$ cat src/rtl/mips_pkg.sv
// Shared MIPS datapath constants, register indices and word/address types.
// Used by the register file, ALU, control and data-memory blocks.
package mips_pkg;

  localparam int DATA_W   = 32;
  localparam int ADDR_W   = 5;
  localparam int NUM_REGS = 32;

  typedef logic [ADDR_W-1:0] reg_addr_t;
  typedef logic [DATA_W-1:0] word_t;

  localparam reg_addr_t REG_ZERO = 5'd0;
  localparam reg_addr_t REG_AT   = 5'd1;
  localparam reg_addr_t REG_V0   = 5'd2;
  localparam reg_addr_t REG_SP   = 5'd29;
  localparam reg_addr_t REG_RA   = 5'd31;

endpackage

$ cat src/rtl/mips_reg_file_if.sv
// Register-file access bundle: two read ports plus one write-back port.
// master = datapath side, slave = register file.
interface mips_reg_file_if #(
  parameter int DATA_W = mips_pkg::DATA_W,
  parameter int ADDR_W = mips_pkg::ADDR_W
);

  logic [ADDR_W-1:0] rs_addr;
  logic [ADDR_W-1:0] rt_addr;
  logic [DATA_W-1:0] rs_data;
  logic [DATA_W-1:0] rt_data;
  logic              wr_en;
  logic [ADDR_W-1:0] wr_addr;
  logic [DATA_W-1:0] wr_data;

  modport master (
    output rs_addr, rt_addr,
    output wr_en, wr_addr, wr_data,
    input  rs_data, rt_data
  );

  modport slave (
    input  rs_addr, rt_addr,
    input  wr_en, wr_addr, wr_data,
    output rs_data, rt_data
  );

endinterface

$ cat src/rtl/mips_rf_read_port.sv
// One combinational register-file read port with r0 masking.
// Optional RF_BYPASS_EN adds same-cycle write-to-read forwarding.
module mips_rf_read_port #(
  parameter int DATA_W   = mips_pkg::DATA_W,
  parameter int ADDR_W   = mips_pkg::ADDR_W,
  parameter int NUM_REGS = mips_pkg::NUM_REGS
) (
  input  logic [ADDR_W-1:0]               addr,
  input  logic [NUM_REGS-1:0][DATA_W-1:0] regs,
`ifdef RF_BYPASS_EN
  input  logic                            byp_ok,
  input  logic                            wr_en,
  input  logic [ADDR_W-1:0]               wr_addr,
  input  logic [DATA_W-1:0]               wr_data,
`endif
  output logic [DATA_W-1:0]               data
);

  import mips_pkg::*;

  localparam logic [ADDR_W-1:0] ZERO = ADDR_W'(REG_ZERO);

  always_comb begin
    data = '0;
    if (addr != ZERO) begin
      data = regs[addr];
    end
`ifdef RF_BYPASS_EN
    // byp_ok is low in reset so a discarded write is never forwarded
    if (byp_ok && wr_en &&
        (wr_addr != ZERO) &&
        (wr_addr == addr)) begin
      data = wr_data;
    end
`endif
  end

endmodule

$ cat src/rtl/mips_reg_file.sv
// 32 x 32 MIPS general-purpose register file, r0 hardwired to zero.
// Define RF_BYPASS_EN to forward the write port to both read ports.
module mips_reg_file #(
  parameter int DATA_W   = mips_pkg::DATA_W,
  parameter int ADDR_W   = mips_pkg::ADDR_W,
  parameter int NUM_REGS = mips_pkg::NUM_REGS
) (
  input logic            clk,
  input logic            rst_n,
  mips_reg_file_if.slave rf
);

  import mips_pkg::*;

  localparam logic [ADDR_W-1:0] ZERO = ADDR_W'(REG_ZERO);

  if (NUM_REGS != (2 ** ADDR_W)) begin : g_bad_cfg
    $error("NUM_REGS must equal 2**ADDR_W");
  end

  // r0 has no storage; the array starts at index 1
  logic [NUM_REGS-1:1][DATA_W-1:0] regs_q;
  logic [NUM_REGS-1:1][DATA_W-1:0] regs_d;
  logic [NUM_REGS-1:0][DATA_W-1:0] rf_view;

  always_comb begin
    regs_d = regs_q;
    if (rf.wr_en && (rf.wr_addr != ZERO)) begin
      regs_d[rf.wr_addr] = rf.wr_data;
    end
  end

  always_ff @(posedge clk or negedge rst_n) begin
    if (!rst_n) begin
      regs_q <= '0;
    end else begin
      regs_q <= regs_d;
    end
  end

  assign rf_view = {regs_q, DATA_W'(0)};

  mips_rf_read_port #(
    .DATA_W   (DATA_W),
    .ADDR_W   (ADDR_W),
    .NUM_REGS (NUM_REGS)
  ) u_rs_port (
    .addr    (rf.rs_addr),
    .regs    (rf_view),
`ifdef RF_BYPASS_EN
    .byp_ok  (rst_n),
    .wr_en   (rf.wr_en),
    .wr_addr (rf.wr_addr),
    .wr_data (rf.wr_data),
`endif
    .data    (rf.rs_data)
  );

  mips_rf_read_port #(
    .DATA_W   (DATA_W),
    .ADDR_W   (ADDR_W),
    .NUM_REGS (NUM_REGS)
  ) u_rt_port (
    .addr    (rf.rt_addr),
    .regs    (rf_view),
`ifdef RF_BYPASS_EN
    .byp_ok  (rst_n),
    .wr_en   (rf.wr_en),
    .wr_addr (rf.wr_addr),
    .wr_data (rf.wr_data),
`endif
    .data    (rf.rt_data)
  );

endmodule

$ cat src/flat_wrapper.sv
// flat-port wrapper written by rule: the top's interface ports become plain ports
module mips_reg_file_flat import mips_pkg::*;
#(
  parameter int DATA_W   = mips_pkg::DATA_W,
  parameter int ADDR_W   = mips_pkg::ADDR_W,
  parameter int NUM_REGS = mips_pkg::NUM_REGS
)
  (clk, rst_n, rf_rs_addr, rf_rt_addr, rf_wr_en, rf_wr_addr, rf_wr_data, rf_rs_data, rf_rt_data);
  mips_reg_file_if #(.DATA_W(DATA_W), .ADDR_W(ADDR_W)) rf_i ();
  input logic clk;
  input logic rst_n;
  input wire logic [$bits(rf_i.rs_addr)-1:0] rf_rs_addr;
  input wire logic [$bits(rf_i.rt_addr)-1:0] rf_rt_addr;
  input wire logic [$bits(rf_i.wr_en)-1:0] rf_wr_en;
  input wire logic [$bits(rf_i.wr_addr)-1:0] rf_wr_addr;
  input wire logic [$bits(rf_i.wr_data)-1:0] rf_wr_data;
  output wire logic [$bits(rf_i.rs_data)-1:0] rf_rs_data;
  output wire logic [$bits(rf_i.rt_data)-1:0] rf_rt_data;
  assign rf_i.rs_addr = rf_rs_addr;
  assign rf_i.rt_addr = rf_rt_addr;
  assign rf_i.wr_en = rf_wr_en;
  assign rf_i.wr_addr = rf_wr_addr;
  assign rf_i.wr_data = rf_wr_data;
  assign rf_rs_data = rf_i.rs_data;
  assign rf_rt_data = rf_i.rt_data;
  mips_reg_file #(.DATA_W(DATA_W), .ADDR_W(ADDR_W), .NUM_REGS(NUM_REGS)) u_core (.clk(clk), .rst_n(rst_n), .rf(rf_i));
endmodule
$ cat config.mk
export PLATFORM = asap7
export DESIGN_NAME = mips_reg_file_flat
export DESIGN_NICKNAME = d
export VERILOG_FILES = /design/src/rtl/mips_pkg.sv /design/src/rtl/mips_reg_file_if.sv /design/src/rtl/mips_rf_read_port.sv /design/src/rtl/mips_reg_file.sv /design/src/flat_wrapper.sv
export SDC_FILE = /design/constraint.sdc
export NUM_CORES = 2
export LEC_CHECK = 0
export BUFFER_PORTS_ARGS = -buffer_cell BUFx4_ASAP7_75t_R
export CAP_MARGIN = 10
export CORE_ASPECT_RATIO = 1.1
export CORE_UTILIZATION = 50
export CORNER = BC
export CTS_CLUSTER_DIAMETER = 40
export DETAILED_ROUTE_END_ITERATION = 16
export PLACE_DENSITY_LB_ADDON = 0.12
export SYNTH_ARGS = -nofsm -noshare
export SYNTH_HDL_FRONTEND = slang
export SYNTH_SLANG_ARGS = --single-unit
$ cat constraint.sdc
# times in ps, capacitances in fF
create_clock -name clk -period 180 [get_ports clk]
set_input_delay 0 -clock clk [delete_from_list [all_inputs] [get_ports clk]]
set_output_delay 0 -clock clk [all_outputs]
set_load 0.5 [all_outputs]
==> run summary <==
The worst setup path is launched from a flop. Prior to clock tree synthesis, the placed netlist has a worst setup slack of -33.95 ps. The largest total area in the synthesized netlist belongs to DFFASRHQNx1. The adder-cell share of the synthesized area works out to 0%. The launch instance of the worst register-to-register path was u_core.regs_q[653]. Setup repair after global routing could not meet its margin everywhere. The synthesized netlist contains 29 unique library cells.

The checks that failed: setup timing. After the first detailed-routing iteration, the DRC count stood at 2,337. In this run the worst setup path begins at u_core.regs_q[260].

In this run switching power makes up 31.78% of total power. The tools report the number of rows created at floorplan as 166. The basic-gate share of the synthesized area counting and, or, nand and nor cells is 21.09%, and the length of routed M4 wiring is 4.074 mm. Final hold analysis gives a worst-case slack of 7.133 ps. Path category of the worst min-delay check: input pin to flop. Synthesis-to-layout area growth: 14.63%. For the number of hold violations in the final report, the log shows 0. Clock-pin slew was measured on the worst setup and hold paths at 18 ps. At the end of routability-driven placement, the weighted congestion stood at 0.6111.

After detailed routing, the total wire length is 27.54 mm. TritonCTS built the clock tree. The tools report the cell at the root of the clock tree as BUFx16f. Setup violations remaining at the end of the flow were counted as 64.

The minimum clock period after layout is 258.5 ps. In the routed layout, each cell is associated on average with a via count of 8.475. The number of global-route vias before repair was 61,820.

The mean instance size in the synthesized netlist came out at 0.1345 sq um. CTS built an H-tree with a depth of 2. The tools report the number of pins with negative max-slew slack in the final report as 0. Counting along the longest clock path gives a buffer depth of 3.

After synthesis, flip-flops and latches occupy 40.73% of the total area. By area the synthesized netlist is led by DFFASRHQNx1 (41%), AO21x1 (11%), NOR2x1 (9.5%). The number of warning messages in the yosys log came out at 1. On the critical path, the stage with the largest delay is an instance of DFFASRHQNx1. The peak supply drop is 12.17 mV.

The worst hold path terminates at u_core.regs_q[289]. Global routing used 39.55% of the available M2 tracks. The worst endpoint required time was 180 ps. The die covers 2022 sq um. The repair_antennas step left the layout with diodes totalling 0. The finished cells cover 1058 sq um. The run gives 3869 MHz as the maximum clock frequency. The run finished, with violations left. The run gives 13.37 mm as the M3 routed wirelength. Residual DRC count: 0. Counting every sink on the clock net gives 992. The worst-case reg-to-reg path depth is 4, and the starting density of the core is 50.32%.

The share of total power dissipated in the clock network is 26.4%. Of the cells placed in the final design, the portion with a size suffix greater than 1 is 28.54%. The number of detailed-route iterations in the first pass was 4. The tools report the combined area of all synthesized cells as 923.2 sq um.

For this run, global-route usage on M3 was measured as 32.20%. In the final layout, the registers with the most flip-flops are u_core.regs_q: 992 flops. The total area inside the core boundary comes to 1835 sq um. Worst setup path category: flop to primary output.

Summed over all nets, the switching power comes to 9.381 mW. Once detail routing completed, the nets flagged for antenna violations numbered 0. In this run, CTS created clock tree buffers numbering 54. The x dimension of the die was 42.97 um; the placement-stage cell area was 1003 sq um. The via total after detailed routing is 73,480, and the share of Yosys cell area claimed by the top area cell type is 40.73%. For this run, the post-layout net count is 8,261. Entering global routing, the biggest net connects 57 pins. STA classifies the critical path endpoint as a primary output. Of the total synthesized cell area, the portion taken by XOR and XNOR cells is 0%.

The highest cell delay on the worst timing path is 47 ps, and the HPWL after detailed placement is 18.79 mm. The portion of total power attributed to sequential cells is 41.5%. The count of port buffers added during placement came out at 113. The cell leakage power came out at 556.8 nW. Kind of cell adding the most delay to the critical path: compound AO/OA/AOI/OAI gates. After detailed routing, the wire length on M2 is 9.564 mm. For the pin with the worst max-slew slack, the measured transition is 197.4 ps. Combinational logic burns 32.2% of the power.

u_core.regs_q holds more flip-flops than any other register. The tools report the count of maximum capacitance violations as 0. The final critical path takes up 143.6% of the cycle.

After global routing the overflow that remains totals 0. The tools report the overall routing resource usage as 15.80%. The tools report the number of cells produced by synthesis as 6,863. The hold-critical path depth came out at 5. The worst hold path begins at rf_wr_data[1]. Critical-path maximum fanout: 3.

The critical path goes through AND2x2, AO21x1, OA221x2, AOI221x1, AO31x2, BUFx6f. Dividing the detail-routed wire length by the instance count gives 3.176 um. The synthesized netlist devotes 29.54% of its cell area to compound gates. Y dimension of the die: 47.07 um. The tools report the count of boundary I/O pins as 114. The final critical-path setup slack came out at -78.46 ps. The flip-flop and latch count after synthesis came out at 992.

Measured against its own limit, the worst slew margin works out to 38.31%. Data on the critical path arrives at its endpoint at 258 ps. The first global-routing pass estimated 39.26 mm of wire.

Setup slack on the worst reg-to-reg path comes out at 63 ps. Across the routed clock network, the largest skew measured is 0 ps. Global routing consumed, on the M4 layer, 3.651% of the routing resources. The total buffers and inverters traversed by the critical path is 1.

By area, the combinational part of the netlist is dominated by compound AO/OA/AOI/OAI gates. The clock latency at the later pin of the worst-skew pair is 78 ps. The endpoint identified for the worst register-to-register timing path is u_core.regs_q[653]. The flip-flop count of the largest register, all copies and words added is 992, and the design internal power is 20.14 mW. For this design the ratio of total power to cell area is 27,900 nW/um^2. The global routing's busiest layer was M2.
power groups by stage:
stage	registers [mW]	clock network (mW)	logic, mW
2_1_floorplan	12.2	0	7.46
3_3_place_gp	12.4	0	8.67
3_5_place_dp	12.4	0	8.76
4_1_cts	12.2	7.80	9.30
5_1_grt	12.3	8.04	9.86
6_report	12.2	7.79	9.49
cell usage after synthesis (all sizes together):
cell       instances
OR2                3
INV              489
AO221             48
AO31              64
NAND2            812
AND2             103
TIEHI              1
AND3             136
OA21             240
AO21            1144
AND4               7
DFFASRHQN        992
NOR2            1005
OA221             64
OR4              129
BUF              717
AOI211            40
OA211            744
OR3                5
OAI21             80
AOI221            40
tightest hold or removal path: stages:
cell,delay (ps)
BUFx2,11
BUFx2,15
BUFx4,19
BUFx2,30
OA21x2,25
cell families after synthesis:
kind of cell | after synthesis
simple gates | 2200
compound gates | 2464
other cells | 1
flops | 992
buf+inv | 1206
what timing repair did:
item,in CTS,in global routing
setup buffers,93,29
endpoints found under the setup margin,64,64
hold buffers,172,0
pin swaps,227,60
gates resized for setup,117,5
endpoints found under the hold margin,1984,0
worst max-delay path by stage:
stage | to | cells after the start | slack [ps]
final | rf_rt_data[4] | 6 | -78
after global routing | rf_rt_data[10] | 6 | -90
after CTS | rf_rt_data[8] | 6 | -95
after detailed placement | rf_rt_data[1] | 9 | -34
after global placement | rf_rt_data[1] | 9 | -32
after floorplan | u_core.regs_q[483] | 8 | 24
layout by cell type, fill, tap and decap left out, types with 4 or more instances in the layout:
master       netlist  routed
INVx4              0       5
INVx3              0       7
AND4x2             0       7
OR3x1              4       4
OA21x2           240     240
AND2x2           101     101
AOI211x1          40      40
OA221x2           64      64
BUFx6f            31     336
BUFx3            129     453
AO31x2            64      64
AO221x1           48      48
AOI221x1          40      40
TIEHIx1            1     992
BUFx2            524     183
DFFASRHQNx1      992     992
INVx2              3       7
AO21x1          1144    1144
NAND2x1          812     812
BUFx12             0      12
OAI21x1           80      80
BUFx24             0      51
NOR2x1          1003    1002
INVx1            486     480
BUFx4f            30       6
BUFx8              0      11
OR4x1            129     128
AND3x1           136     136
BUFx16f            0       5
OA211x2          744     744
BUFx4              0      46
cell type report:
class | count | area [sq um]
multi-input cells | 4664 | 467.6
fillers | 9771 | 776.3
flip-flops and latches | 992 | 376.0
tie cells | 992 | 43.39
clock inverters | 14 | 1.575
clock buffers | 85 | 27.86
inverters | 489 | 21.55
well taps | 416 | 12.13
repair buffers | 1018 | 108.1
stage by stage:
step	cells	util (%)	total power [mW]	TNS [ps]
after floorplan	7854	-	19.67	0
after global placement	8277	54.67	21.08	-2006
after detailed placement	8277	54.67	21.17	-2111
after CTS	8641	57.54	29.34	-5142
after global routing	8670	57.68	30.25	-4941
final	8670	57.68	29.52	-4294
per-layer routing:
metal	part of all wire (%)	vias up
M6	0.0073	0
M2	35	41950
M4	15	396
M1	-	25160
M5	1.9	4
M3	49	5974
M7	0	-
No activity file was read; power rests on OpenSTA's default activity.
